`src/rtl/tthbif_pkg.sv`:
```
// tthbif_pkg
//   Shared definitions for the tthbif configuration register block:
//   register address map, command byte layout, fixed response bytes,
//   STATUS bit positions, FSM state encoding and the tap clamp helper.
package tthbif_pkg;

  typedef enum logic [3:0] {
    ADDR_RX_FLOP = 4'd0,
    ADDR_RX_COMB = 4'd1,
    ADDR_TX_FLOP = 4'd2,
    ADDR_TX_COMB = 4'd3,
    ADDR_CTRL    = 4'd4,
    ADDR_ID      = 4'd5,
    ADDR_STATUS  = 4'd6
  } cfg_addr_e;

  localparam int         CMD_WR_BIT = 7;
  localparam int         CMD_ADDR_W = 4;

  localparam logic [7:0] CFG_ID  = 8'h48;
  localparam logic [7:0] CFG_ACK = 8'hA5;

  localparam int STATUS_OVERRUN_BIT = 0;
  localparam int STATUS_TIMEOUT_BIT = 1;
  localparam int STATUS_W           = 2;

  typedef enum logic [1:0] {
    ST_IDLE  = 2'd0,
    ST_WDATA = 2'd1,
    ST_RESP  = 2'd2
  } cfg_state_e;

  // Out-of-range tap requests saturate to the last implemented tap rather
  // than aliasing onto a low tap through truncation.
  function automatic int unsigned clamp_tap(input logic [7:0] value,
                                            input int unsigned num_tap);
    if (32'(value) >= num_tap) return num_tap - 1;
    return 32'(value);
  endfunction

endpackage

```
`src/rtl/tthbif_cfg_regs.sv`:
```
// tthbif_cfg_regs
//   UART-byte command parser and configuration register file for the tthbif
//   lane. Write commands are two bytes (cmd with bit7=1, then data); read
//   commands are one byte and answered with one byte on the tx handshake.
//
//   Build option: define TTHBIF_CFG_ACK_EN to answer every completed write
//   with CFG_ACK (0xA5). Without it, writes are silent.
//
// Ports
//   clk_i              in   clock
//   rst_ni             in   asynchronous reset, active low
//   en_i               in   block enable; low forces IDLE and drops responses
//   rx_data_valid_i    in   one-cycle strobe, rx_data_i holds a byte
//   rx_data_i          in   received byte
//   tx_data_ready_i    in   UART tx can take a byte
//   tx_data_valid_o    out  response byte valid (held until ready)
//   tx_data_o          out  response byte
//   rx_flop_tap_sel_o  out  rx flop tap select to tthbif
//   rx_comb_tap_sel_o  out  rx comb tap select to tthbif
//   tx_flop_tap_sel_o  out  tx flop tap select to tthbif
//   tx_comb_tap_sel_o  out  tx comb tap select to tthbif
//   lane_en_o          out  CTRL.en gated by en_i (combinational)
//
// FSM states
//   state    | meaning
//   ST_IDLE  | waiting for a command byte
//   ST_WDATA | write command seen, waiting for its data byte (timed)
//   ST_RESP  | response byte presented, waiting for tx_data_ready_i
module tthbif_cfg_regs
  import tthbif_pkg::*;
#(
  parameter int NUM_FLOP_TAP = 4,
  parameter int NUM_COMB_TAP = 4,
  parameter int TIMEOUT_CLKS = 65536,
  localparam int FW = $clog2(NUM_FLOP_TAP),
  localparam int CW = $clog2(NUM_COMB_TAP)
) (
  input  logic          clk_i,
  input  logic          rst_ni,
  input  logic          en_i,
  input  logic          rx_data_valid_i,
  input  logic [7:0]    rx_data_i,
  input  logic          tx_data_ready_i,
  output logic          tx_data_valid_o,
  output logic [7:0]    tx_data_o,
  output logic [FW-1:0] rx_flop_tap_sel_o,
  output logic [CW-1:0] rx_comb_tap_sel_o,
  output logic [FW-1:0] tx_flop_tap_sel_o,
  output logic [CW-1:0] tx_comb_tap_sel_o,
  output logic          lane_en_o
);

  localparam int TW = $clog2(TIMEOUT_CLKS);

  cfg_state_e            state_q, state_d;
  logic [CMD_ADDR_W-1:0] addr_q, addr_d;
  logic [TW-1:0]         cnt_q, cnt_d;
  logic                  tx_valid_q, tx_valid_d;
  logic [7:0]            tx_data_q, tx_data_d;
  logic [FW-1:0]         rx_flop_q, rx_flop_d;
  logic [CW-1:0]         rx_comb_q, rx_comb_d;
  logic [FW-1:0]         tx_flop_q, tx_flop_d;
  logic [CW-1:0]         tx_comb_q, tx_comb_d;
  logic                  ctrl_en_q, ctrl_en_d;
  logic [STATUS_W-1:0]   status_q, status_d;
  logic [STATUS_W-1:0]   status_set, status_clr;
  logic [7:0]            rd_data;
  logic [FW-1:0]         wr_flop;
  logic [CW-1:0]         wr_comb;

  // Read data is decoded straight from the incoming command byte so the
  // response can be loaded on the same edge that accepts the read.
  always_comb begin
    rd_data = 8'h00;
    case (rx_data_i[CMD_ADDR_W-1:0])
      ADDR_RX_FLOP: rd_data = 8'(rx_flop_q);
      ADDR_RX_COMB: rd_data = 8'(rx_comb_q);
      ADDR_TX_FLOP: rd_data = 8'(tx_flop_q);
      ADDR_TX_COMB: rd_data = 8'(tx_comb_q);
      ADDR_CTRL:    rd_data = {7'b0, ctrl_en_q};
      ADDR_ID:      rd_data = CFG_ID;
      ADDR_STATUS:  rd_data = 8'(status_q);
      default:      rd_data = 8'h00;
    endcase
  end

  assign wr_flop = FW'(clamp_tap(rx_data_i, NUM_FLOP_TAP));
  assign wr_comb = CW'(clamp_tap(rx_data_i, NUM_COMB_TAP));

  always_comb begin
    state_d    = state_q;
    addr_d     = addr_q;
    cnt_d      = cnt_q;
    tx_valid_d = tx_valid_q;
    tx_data_d  = tx_data_q;
    rx_flop_d  = rx_flop_q;
    rx_comb_d  = rx_comb_q;
    tx_flop_d  = tx_flop_q;
    tx_comb_d  = tx_comb_q;
    ctrl_en_d  = ctrl_en_q;
    status_set = '0;
    status_clr = '0;

    if (!en_i) begin
      state_d    = ST_IDLE;
      tx_valid_d = 1'b0;
    end else begin
      case (state_q)
        ST_IDLE: begin
          if (rx_data_valid_i) begin
            if (rx_data_i[CMD_WR_BIT]) begin
              state_d = ST_WDATA;
              addr_d  = rx_data_i[CMD_ADDR_W-1:0];
              cnt_d   = TW'(TIMEOUT_CLKS - 1);
            end else begin
              state_d    = ST_RESP;
              tx_valid_d = 1'b1;
              tx_data_d  = rd_data;
              if (rx_data_i[CMD_ADDR_W-1:0] == ADDR_STATUS) status_clr = '1;
            end
          end
        end

        ST_WDATA: begin
          if (rx_data_valid_i) begin
            case (addr_q)
              ADDR_RX_FLOP: rx_flop_d = wr_flop;
              ADDR_RX_COMB: rx_comb_d = wr_comb;
              ADDR_TX_FLOP: tx_flop_d = wr_flop;
              ADDR_TX_COMB: tx_comb_d = wr_comb;
              ADDR_CTRL:    ctrl_en_d = rx_data_i[0];
              default:      ;
            endcase
`ifdef TTHBIF_CFG_ACK_EN
            state_d    = ST_RESP;
            tx_valid_d = 1'b1;
            tx_data_d  = CFG_ACK;
`else
            state_d    = ST_IDLE;
`endif
          end else if (cnt_q == '0) begin
            state_d                        = ST_IDLE;
            status_set[STATUS_TIMEOUT_BIT] = 1'b1;
          end else begin
            cnt_d = cnt_q - 1'b1;
          end
        end

        ST_RESP: begin
          if (rx_data_valid_i) status_set[STATUS_OVERRUN_BIT] = 1'b1;
          if (tx_data_ready_i) begin
            tx_valid_d = 1'b0;
            state_d    = ST_IDLE;
          end
        end

        default: state_d = ST_IDLE;
      endcase
    end
  end

  // A set event in the same cycle as a read-clear must survive.
  assign status_d = (status_q & ~status_clr) | status_set;

  always_ff @(posedge clk_i or negedge rst_ni) begin
    if (!rst_ni) begin
      state_q    <= ST_IDLE;
      addr_q     <= '0;
      cnt_q      <= '0;
      tx_valid_q <= 1'b0;
      tx_data_q  <= 8'h00;
      rx_flop_q  <= '1;
      rx_comb_q  <= '1;
      tx_flop_q  <= '1;
      tx_comb_q  <= '1;
      ctrl_en_q  <= 1'b0;
      status_q   <= '0;
    end else begin
      state_q    <= state_d;
      addr_q     <= addr_d;
      cnt_q      <= cnt_d;
      tx_valid_q <= tx_valid_d;
      tx_data_q  <= tx_data_d;
      rx_flop_q  <= rx_flop_d;
      rx_comb_q  <= rx_comb_d;
      tx_flop_q  <= tx_flop_d;
      tx_comb_q  <= tx_comb_d;
      ctrl_en_q  <= ctrl_en_d;
      status_q   <= status_d;
    end
  end

  assign tx_data_valid_o   = tx_valid_q;
  assign tx_data_o         = tx_data_q;
  assign rx_flop_tap_sel_o = rx_flop_q;
  assign rx_comb_tap_sel_o = rx_comb_q;
  assign tx_flop_tap_sel_o = tx_flop_q;
  assign tx_comb_tap_sel_o = tx_comb_q;
  assign lane_en_o         = ctrl_en_q & en_i;

endmodule

```
`config.mk`:
```
export PLATFORM = asap7
export DESIGN_NAME = tthbif_cfg_regs
export DESIGN_NICKNAME = d
export VERILOG_FILES = /design/src/rtl/tthbif_pkg.sv /design/src/rtl/tthbif_cfg_regs.sv
export SDC_FILE = /design/constraint.sdc
export NUM_CORES = 1
export LEC_CHECK = 0
export BUFFER_PORTS_ARGS = -buffer_cell BUFx2_ASAP7_75t_R
export CORE_MARGIN = 1
export CORE_UTILIZATION = 58
export CORNER = BC
export DETAILED_ROUTE_END_ITERATION = 10
export GPL_TIMING_DRIVEN = 1
export PLACE_DENSITY = 0.79
export SYNTH_ARGS = -nofsm -noshare
export SYNTH_HDL_FRONTEND = slang
export SYNTH_SLANG_ARGS = --single-unit
```
`constraint.sdc`:
```
# times in ps, capacitances in fF
create_clock -name clk_i -period 240 [get_ports clk_i]
set_input_delay 12 -clock clk_i [delete_from_list [all_inputs] [get_ports clk_i]]
set_output_delay 12 -clock clk_i [all_outputs]
set_load 0.5 [all_outputs]
```
* Yosys cells after proc, flatten, opt, wreduce, memory -nomap -nowiden
Cells that the tools add are included.
Cells by class: add/subtract/negate cells 1, order comparisons 1, equality and inequality tests 21, multiplexer cells 32, bitwise operators 5, reductions and logical operators 15
Operator list (count):
- $mux W16 | 4
- $pmux W7 S7 | 1
- $pmux W16 S2 | 1
- $reduce_and A4 Y1 | 8
- $mux W2 | 14
- $eq A4 B2 Y1 const B | 4
- $eq A4 B3 Y1 const B | 4
- $logic_not A16 Y1 | 1
- $sub A16 B1 Y16 const B | 1
- $mux W1 | 10
- $ne A3 B3 Y1 const B | 3
- $eq A4 B1 Y1 const B | 2
- $ge A8 B3 Y1 const B | 1
- $logic_not A4 Y1 | 2
- $ne A2 B2 Y1 const B | 4
- $pmux W2 S3 | 1
- $reduce_and A6 Y1 | 1
- $ne A4 B4 Y1 const B | 1
- $ne A3 B1 Y1 const B | 1
- $reduce_and A3 Y1 | 1
- $and A2 B2 Y2 | 1
- $eq A2 B1 Y1 const B | 1
- $eq A2 B2 Y1 const B | 1
- $logic_not A2 Y1 | 1
- 6 further kinds | 6
Storage, ports and cells: register bits 42, input port bits 13, output and inout port bits 18

* Longest topological paths before layout
Gate-level depths: netlist of run 1.
depth in word-level cells 9, mapped depth 8, mapped depth without buffers 6

* Worst setup path before layout of run 1
Ideal clock, no wire load.
path type register to register, start register cnt_q[1], end register cnt_q[11], setup time 4.8 ps, data arrival time 194.2 ps, data required time 235.2 ps, setup slack 41.1 ps, stages on the path, launching flop included 8, clock period less this slack 198.9 ps, cells stage by stage DFFASRHQNx1 AND5x2 AND4x2 AO21x2 INVx4 BUFx12f AO21x1 AND2x4
On the way: word-level cells in the longest chain between the ends 4
RTL lines:
- from (decl) | RTL line tthbif_cfg_regs.sv:57 | logic [TW-1:0] cnt_q, cnt_d;
- from (signal assigned) | RTL line tthbif_cfg_regs.sv:181 | cnt_q <= cnt_d;
- $sub A16 B1 Y16 | RTL line tthbif_cfg_regs.sv:145 | cnt_d = cnt_q - 1'b1;
- $mux W16 | RTL line tthbif_cfg_regs.sv:141 | end else if (cnt_q == '0) begin
- $mux W16 | RTL line tthbif_cfg_regs.sv:125 | if (rx_data_valid_i) begin
- $pmux W16 S2 | RTL line tthbif_cfg_regs.sv:108 | case (state_q)
Several ways; a longest one is shown, not always the timed one. The select of a mux whose other input is x is not followed. A chain may end at the register's enable or synchronous reset.

* Worst setup path after layout of run 1
start register cnt_q[1], end register cnt_q[12]
Same word-level chain as after synthesis.

==> results of run 1 <==
[cell usage in the layout (no fill, tap or decap), drive strengths merged]
master,count
AND2,7
AND3,10
AND4,13
AND5,5
AO21,24
AO33,1
AOI21,6
BUF,45
DFFASRHQN,37
INV,46
NAND2,16
NOR2,11
OA21,23
OA211,1
OA22,1
OA222,1
OAI21,3
OAI22,1
OR2,4
OR3,17
OR4,8
OR5,1
TIEHI,37
TIELO,4
[metrics by stage]
stage / hold slack (ps) / cell area (um^2) / total power [uW] / cells / setup slack (ps)
floorplan: -13.8 / 34.5 / 339 / 291 / 41.1
global placement: 35.0 / 37.0 / 363 / 362 / 26.6
detailed placement: 35.0 / 37.0 / 364 / 362 / 23.8
CTS: 0.719 / 38.0 / 485 / 375 / 20.6
global route: 0.0843 / 38.1 / 499 / 376 / 14.2
finish: 2.19 / 38.1 / 485 / 376 / 19.5
[worst max-delay path, stage by stage (launching register included)]
cell,delay [ps]
DFFASRHQNx1,57
AND5x2,40
AND4x2,34
AO21x1,34
OR3x4,26
OA21x2,15
[cell families after synthesis]
logic type,after synthesis,share of synthesized area (%)
flops,37,42.8
simple gates,92,27.3
compound gates,61,19.1
buf+inv,60,10.6
other cells,2,0.267
[routing by layer]
metal	track usage, %	wire length, um	vias up
M6	0	0	0
M2	19.9	219	1309
M4	2.30	66	28
M5	3.79	27	0
M3	15.6	276	181
M1	-	-	948
M7	0	0	-
[what timing repair did]
action	in CTS	in global routing
hold endpoints to repair	36	1
hold buffers	6	1
endpoints found under the setup margin	0	0
[worst paths after layout]
path | from | endpoint | slack [ps] | cells past startpoint
setup / recovery | cnt_q[1]$_DFFE_PN0P_ | cnt_q[12]$_DFFE_PN0P_ | 20 | 5
hold / removal | rx_data_i[7] | tx_data_valid_o$_DFFE_PN0P_ | 2 | 3
setup reg to reg | cnt_q[1]$_DFFE_PN0P_ | cnt_q[12]$_DFFE_PN0P_ | 20 | 5
hold reg to reg | status_q[1]$_DFF_PN0_ | status_q[1]$_DFF_PN0_ | 40 | 1
max in group asynchronous | rst_ni | tx_flop_tap_sel_o[0]$_DFFE_PN1P_ | 183 | 2
min in group asynchronous | rst_ni | addr_q[1]$_DFFE_PN0P_ | 7 | 2
[layout make-up]
| class | instances | area (um^2) | area share [%] |
|---|---|---|---|
| Clock buffer | 7 | 0.612 | 1.61 |
| Inverter | 46 | 2.06 | 5.40 |
| Multi-Input combinational cell | 153 | 15.2 | 39.9 |
| Sequential cell | 37 | 14.0 | 36.8 |
| Tap cell | 54 | 1.57 | 4.13 |
| Tie cell | 41 | 1.79 | 4.71 |
| Timing Repair Buffer | 38 | 2.84 | 7.47 |
[sequential cells by signal (all words and copies together) (netlist names)]
signal and cells:
cnt_q 16, addr_q 4, tx_data_o 3, rx_comb_tap_sel_o 2, rx_flop_tap_sel_o 2, state_q 2
status_q 2, tx_comb_tap_sel_o 2, tx_flop_tap_sel_o 2, ctrl_en_q 1, tx_data_valid_o 1
[cell usage after synthesis, types with 2 or more instances]
| master | number | area share (%) |
|---|---|---|
| INVx1 | 45 | 6.0 |
| AO21x1 | 23 | 6.1 |
| OAI21x1 | 3 | 1.1 |
| AND4x1 | 7 | 2.2 |
| AND3x1 | 10 | 2.7 |
| NAND2x1 | 16 | 4.3 |
| OR2x2 | 4 | 1.1 |
| OR4x1 | 8 | 2.5 |
| BUFx3 | 2 | 0.53 |
| OR3x4 | 2 | 0.80 |
| NOR2x1 | 11 | 2.9 |
| OR3x1 | 15 | 4.0 |
| OA21x2 | 23 | 7.2 |
| DFFASRHQNx1 | 37 | 43 |
| AND4x2 | 6 | 2.1 |
| BUFx2 | 8 | 1.8 |
| AOI21x1 | 6 | 2.1 |
| AND2x2 | 6 | 1.6 |
| AND5x1 | 4 | 1.4 |
[power by group]
part           leakage (uW)  switching (uW)  internal, uW
clock network      0.000413            72.3          52.1
registers           0.00457            21.2           226
logic                0.0161            58.9          54.8
==> impl_metrics.toml, run 1 <==
[routing]
wl_per_cell_um = 1.57
via_per_inst = 6.56
ant_nets = 0
wirelength_um = 590
first_pass_iters = 4
drc_errors = 0
drt_iter0_drc = 34
vias = 2466

[clock_tree]
clock_sinks = 37
clockBufferDepth = 2
clk_pin_slew_ps = 23
root_buffer = "BUFx2"
postCtsSetupRepairBufs = 0
numCtsBuffers = 5
cts_tree = "built"
cts-htree-levels = 2
clk_latency_ps = 38
cts_resized = 0

[flow_run]
max_cap_violations = 0

[floorplanning]
pin_count = 31
dieArea_um2 = 90.5
core_um2 = 54.3
dieHeight_um = 9.51
start_util_pct = 60.3
fp.dieW_um = 9.51
core.rowCount = 27

[global_routing]
grt.overflow.total = 0
grt_max_degree = 38
grt_pass1_wl_um = 965
grt_pass1_vias = 2157
grt_use_total_pct = 8.45

[yosys]
synth.avg_cell_area_um2 = 0.130
ys.flop_type = "DFFASRHQNx1"
ys_async_sr_fraction_pct = 100
syn_area_um2 = 32.7
ys_seq_area_share_pct = 42.8
ys_types = 35
synthCells = 252
synth-seq-cells = 37
yosys_warnings = 1

[sta]
worst_pin_slew_ps = 126
clock_skew_ps = 3.28
rsz0062_at_grt = "no"
maxSlewViolCount = 0
setup_viol = 0
fin_tns_setup_ps = 0
fmax_mhz = 4540
slew_headroom_pct = 60.7
finalHoldViolations = 0
post-route-period-util_pct = 91.9
finalCriticalPeriod_ps = 220

[critical_path]
critical_path_peak_fanout = 10
critPathKind = "reg2reg"
cp-end-kind = "flip-flop"
cp.arrival_ps = 247
cp.required_ps = 266
startpoint_type = "flip-flop"

[cells_and_area]
num_antenna_cells = 0
area_delta_synth_final_pct = 16.3
drive_gt1_share_pct = 29.2
finalCoreUtilization_pct = 70.1
fill_cells = 310
fin_nets = 335

[pwr]
p_leak_uw = 0.0211
peakVddDrop_mv = 3.10
power_density_nw_per_um2 = 12700

[min_path]
hold_path_class = "in2reg"

[outcome]
status = "finished, final reports clean"

[placement]
io_buffers = 26
gp_congestion = 0.560
dp_hpwl_um = 439
(Power assumes the default switching activity.)
==> run 2: changes to the inputs <==
==> config.mk (replaced) <==
export PLATFORM = asap7
export DESIGN_NAME = tthbif_cfg_regs
export DESIGN_NICKNAME = d
export VERILOG_FILES = /design/src/rtl/tthbif_pkg.sv /design/src/rtl/tthbif_cfg_regs.sv
export SDC_FILE = /design/constraint.sdc
export NUM_CORES = 1
export LEC_CHECK = 0
export BUFFER_PORTS_ARGS = -buffer_cell BUFx4_ASAP7_75t_R
export CORE_MARGIN = 1
export CORE_UTILIZATION = 35
export CORNER = BC
export DETAILED_ROUTE_END_ITERATION = 10
export GPL_TIMING_DRIVEN = 1
export PLACE_DENSITY = 0.52
export SYNTH_ARGS = -nofsm -noshare
export SYNTH_HDL_FRONTEND = slang
export SYNTH_SLANG_ARGS = --single-unit
==> run 2 against run 1 <==
  * Clock power is 38% higher
  * Critical endpoint unchanged
  * Routed wire length is 14% higher
  * Sequential power hardly changed
  * Clock skew is 0.28 ps higher
  * Sequential cell count stayed put
  * First-iteration DRC count is 110% higher
  * Hold slack better by 0.35 ps
  * Maximum frequency is 0.20% higher
  * Critical path type unchanged
  * Count of clock-buffer cells in the layout is 1 higher
  * Via count is 1.7% higher
  * Register-to-register slack hardly changed
==> impl_metrics.toml, run 2 (synthesis results as in run 1) <==
[sta]
fmax_mhz = 4540
fin_tns_setup_ps = 0
maxSlewViolCount = 0
worst_pin_slew_ps = 95.0
slew_headroom_pct = 70.3
finalHoldViolations = 0
setup_ws_ps = 19.9
setup_viol = 0
rsz0062_at_grt = "no"
finalCriticalPeriod_ps = 220
post-route-period-util_pct = 91.7
clock_skew_ps = 3.57

[critical_path]
cp.arrival_ps = 246
startpoint_type = "flip-flop"
cp.required_ps = 266
critPathKind = "reg2reg"
cp-end-kind = "flip-flop"
critical_path_peak_fanout = 10

[outcome]
status = "finished, final reports clean"

[floorplanning]
dieHeight_um = 11.7
pin_count = 31
core_um2 = 90.8
core.rowCount = 35
start_util_pct = 36.1
dieArea_um2 = 136
fp.dieW_um = 11.7

[routing]
first_pass_iters = 2
drc_errors = 0
via_per_inst = 6.29
wirelength_um = 675
wl_per_cell_um = 1.69
ant_nets = 0
vias = 2508
drt_iter0_drc = 70

[clock_tree]
clockBufferDepth = 2
cts_resized = 0
clk_pin_slew_ps = 26
clk_latency_ps = 38
numCtsBuffers = 5
postCtsSetupRepairBufs = 0
hold_buffers = 9
cts-htree-levels = 2
cts_tree = "built"
root_buffer = "BUFx2"
clock_sinks = 37

[placement]
dp_hpwl_um = 488
pre_cts_ws_ps = 26.1
io_buffers = 26
gp_congestion = 0.553

[pwr]
peakVddDrop_mv = 3.03
p_leak_uw = 0.0231
power_density_nw_per_um2 = 13600
power_uw = 544

[cells_and_area]
regMostFlops = "cnt_q"
drive_gt1_share_pct = 30.7
final_cell_mix = "INVx1 (45), DFFASRHQNx1 (37), TIEHIx1 (37)"
num_antenna_cells = 0
fin_nets = 341
fill_cells = 528
area_delta_synth_final_pct = 22.6
largest_register_ffs = 16
final_common_cell = "INVx1"
finalCoreUtilization_pct = 44.2

[min_path]
hold_path_class = "in2reg"

[global_routing]
grt_pass1_wl_mm = 1.10
grt_pass1_vias = 2356
grt_max_degree = 30
grt_use_total_pct = 6.28
grt.overflow.total = 0

[flow_run]
max_cap_violations = 0
[run 2: changes by cell type in the layout (fill, tap and decap cells not counted)]
cell    change
BUFx3       +4
BUFx8       +1
BUFx2      -25
BUFx4      +26
BUFx12      +1
[run 2: cell type report]
cell class | instances | area, um^2 | area share [%]
Multi-Input combinational cell | 153 | 15.2 | 37.8
Sequential cell | 37 | 14.0 | 34.9
Timing Repair Buffer | 44 | 4.10 | 10.2
Inverter | 46 | 2.06 | 5.12
Tap cell | 70 | 2.04 | 5.09
Tie cell | 41 | 1.79 | 4.47
Clock buffer | 8 | 0.948 | 2.36
[run 2: worst max-delay path, stage by stage, from the launching register on]
cell	delay, ps
DFFASRHQNx1	55
AND5x2	40
AND4x2	34
AO21x1	35
OR3x4	26
OA21x2	15
[run 2: worst paths after layout]
path                       cells after the start                               end  slack (ps)                   from
max                                            5             cnt_q[12]$_DFFE_PN0P_          20   cnt_q[2]$_DFFE_PN0P_
min                                            3       tx_data_valid_o$_DFFE_PN0P_           3           rx_data_i[7]
max reg2reg                                    5             cnt_q[12]$_DFFE_PN0P_          20   cnt_q[2]$_DFFE_PN0P_
min reg2reg                                    1             status_q[1]$_DFF_PN0_          39  status_q[1]$_DFF_PN0_
max in group asynchronous                      5            state_q[0]$_DFFE_PN0P_         170                 rst_ni
min in group asynchronous                      4  tx_comb_tap_sel_o[0]$_DFFE_PN1P_          10                 rst_ni
[run 2: per-stage QoR]
stage               hold slack (ps)  cell area (um^2)  std cells
CTS                           0.891              40.1        399
finish                         2.54              40.1        399
global route                 0.0930              40.1        399
global placement               27.3              38.5        382
detailed placement             27.3              38.5        382
floorplan                     -13.8              34.5        291
[run 2: per-layer routing]
metal | up-vias | wire [um] | global-route usage, %
M7 | - | 0 | 0
M6 | 0 | 0 | 0
M5 | 0 | 22 | 1.99
M4 | 25 | 36 | 1.54
M3 | 101 | 317 | 12.0
M2 | 1421 | 298 | 15.2
M1 | 961 | - | -
[run 2: power breakdown]
group	total [uW]	internal, uW	leakage, uW	switching [uW]
sequential	246	226	0.00457	19.8
clock	171	93.6	0.000750	77.6
combinational	127	65.8	0.0178	61.4
total	544	385	0.0231	159
==> run 3: changes to the inputs <==
--- a/config.mk
+++ b/config.mk
@@ -9,9 +9,11 @@
 export CORE_MARGIN = 1
 export CORE_UTILIZATION = 35
 export CORNER = BC
+export CTS_BUF_LIST = BUFx16f_ASAP7_75t_R
 export DETAILED_ROUTE_END_ITERATION = 10
 export GPL_TIMING_DRIVEN = 1
 export PLACE_DENSITY = 0.52
+export SKIP_LAST_GASP = 1
 export SYNTH_ARGS = -nofsm -noshare
 export SYNTH_HDL_FRONTEND = slang
 export SYNTH_SLANG_ARGS = --single-unit
==> run 3 against run 2 <==
  * Global-route usage is 0.078 points lower
  * Register-to-register slack hardly changed
  * Clock skew is 0.86 ps lower
  * First-iteration DRC count is 31% lower
  * Final area is 0.62% higher
  * Via count is 1.6% lower
  * Non-clock buffer count is 8 lower
  * Critical path depth stayed put
==> impl_metrics.toml, run 3 (synthesis results as in run 1) <==
[cells_and_area]
fin_nets = 333
num_antenna_cells = 0
final_cell_mix = "INVx1 (45), DFFASRHQNx1 (37), TIEHIx1 (37)"
area_delta_synth_final_pct = 23.3
largest_register_ffs = 16
final_common_cell = "INVx1"
drive_gt1_share_pct = 29.0
regMostFlops = "cnt_q"

[critical_path]
slowest_stage = "DFFASRHQNx1"
path_buf_inv = 0
cp.required_ps = 258
r2r_end = "cnt_q[12]$_DFFE_PN0P_"
cp-end-kind = "flip-flop"
startpoint_type = "flip-flop"
critPathTopFamily = "simple AND/OR/NAND/NOR gates"
reg2reg_slack_ps = 21
r2r_cells = 5
slowest_delay_ps = 52
path_cells = "AND5x2, AND4x2, AO21x1, OR3x4, OA21x2"
critPathKind = "reg2reg"
cp.arrival_ps = 237
critical_path_peak_fanout = 10
r2r_start = "cnt_q[2]$_DFFE_PN0P_"

[pwr]
internal_power_uw = 486
power_frac_comb_pct = 18.6
seq_power_share_pct = 37.2
p_switching_uw = 182
swShare_pct = 27.3
clockPowerShare_pct = 44.2
p_leak_uw = 0.0237
peakVddDrop_mv = 5.22
power_uw = 668
power_density_nw_per_um2 = 16500

[sta]
rsz0062_at_grt = "no"
setup_ws_ps = 20.7
clock_skew_ps = 2.70
slew_headroom_pct = 76.4
fmax_mhz = 4560
setup_viol = 0
finalCriticalPeriod_ps = 219
post-route-period-util_pct = 91.4
worst_pin_slew_ps = 75.5
fin_tns_setup_ps = 0
finalHoldViolations = 0
maxSlewViolCount = 0

[clock_tree]
root_buffer = "BUFx16f"
hold_buffers = 1
numCtsBuffers = 5
clk_latency_ps = 32
postCtsSetupRepairBufs = 0
clk_pin_slew_ps = 8
cts_tree = "built"
cts_resized = 0
clock_sinks = 37
cts-htree-levels = 2
clockBufferDepth = 2

[floorplanning]
dieHeight_um = 11.7
start_util_pct = 36.1
core_um2 = 90.8
core.rowCount = 35
pin_count = 31
fp.dieW_um = 11.7
dieArea_um2 = 136

[placement]
io_buffers = 26
pre_cts_ws_ps = 26.1
dp_hpwl_um = 488
gp_congestion = 0.553

[min_path]
hold_path_class = "in2async"

[global_routing]
grt.overflow.total = 0
grt_pass1_vias = 2312
grt_max_degree = 38
grt_pass1_wl_mm = 1.08
grt_use_total_pct = 6.21

[routing]
via_per_inst = 6.31
vias = 2467
first_pass_iters = 2
drt_iter0_drc = 48
ant_nets = 0
wl_per_cell_um = 1.70
wirelength_um = 663
drc_errors = 0

[outcome]
status = "finished, final reports clean"

[flow_run]
max_cap_violations = 0
## run 3: cell types whose count changed in the layout (fill, tap and decap cells not counted), sizes merged
cell  delta
INV      +3
BUF     -11
## run 3: worst max-delay path by stage
stage | startpoint | end | cells after the start
after floorplan | cnt_q[1]$_DFFE_PN0P_ | cnt_q[11]$_DFFE_PN0P_ | 7
after global placement | cnt_q[2]$_DFFE_PN0P_ | cnt_q[12]$_DFFE_PN0P_ | 5
after detailed placement | cnt_q[2]$_DFFE_PN0P_ | cnt_q[12]$_DFFE_PN0P_ | 5
after CTS | cnt_q[2]$_DFFE_PN0P_ | cnt_q[12]$_DFFE_PN0P_ | 5
after global routing | cnt_q[2]$_DFFE_PN0P_ | cnt_q[12]$_DFFE_PN0P_ | 5
final | cnt_q[2]$_DFFE_PN0P_ | cnt_q[12]$_DFFE_PN0P_ | 5
## run 3: through the flow
stage | hold WS (ps) | instance area, um^2 | std cells | utilization, %
2_1_floorplan | -13.8 | 34.5 | 291 | -
3_3_place_gp | 27.3 | 38.5 | 382 | 42.4
3_5_place_dp | 27.3 | 38.5 | 382 | 42.4
4_1_cts | 3.88 | 40.4 | 391 | 44.5
5_1_grt | 4.50 | 40.4 | 391 | 44.5
6_report | 3.31 | 40.4 | 391 | 44.5
## run 3: area by class of cell
cell class	count	area [um^2]
clock buffers	5	1.60
clock inverters	3	0.175
fillers	522	50.4
inverters	46	2.06
multi-input cells	153	15.2
flip-flops and latches	37	14.0
well taps	70	2.04
tie cells	41	1.79
repair buffers	36	3.51
## run 3: layer usage
metal  vias to the layer above  routed length [um]  track usage, %
M3                          83                 314            11.9
M2                        1414                 293            14.6
M7                           -                   0               0
M1                         945                   -               -
M5                           0                  24            2.33
M6                           0                   0               0
M4                          25                  31            1.63
## run 3: power by group through the flow
stage               logic [uW]  registers (uW)  clock network (uW)
floorplan                 89.1             250                   0
global placement           124             252                   0
detailed placement         124             252                   0
CTS                        125             249                 299
global route               131             250                 306
finish                     124             249                 295
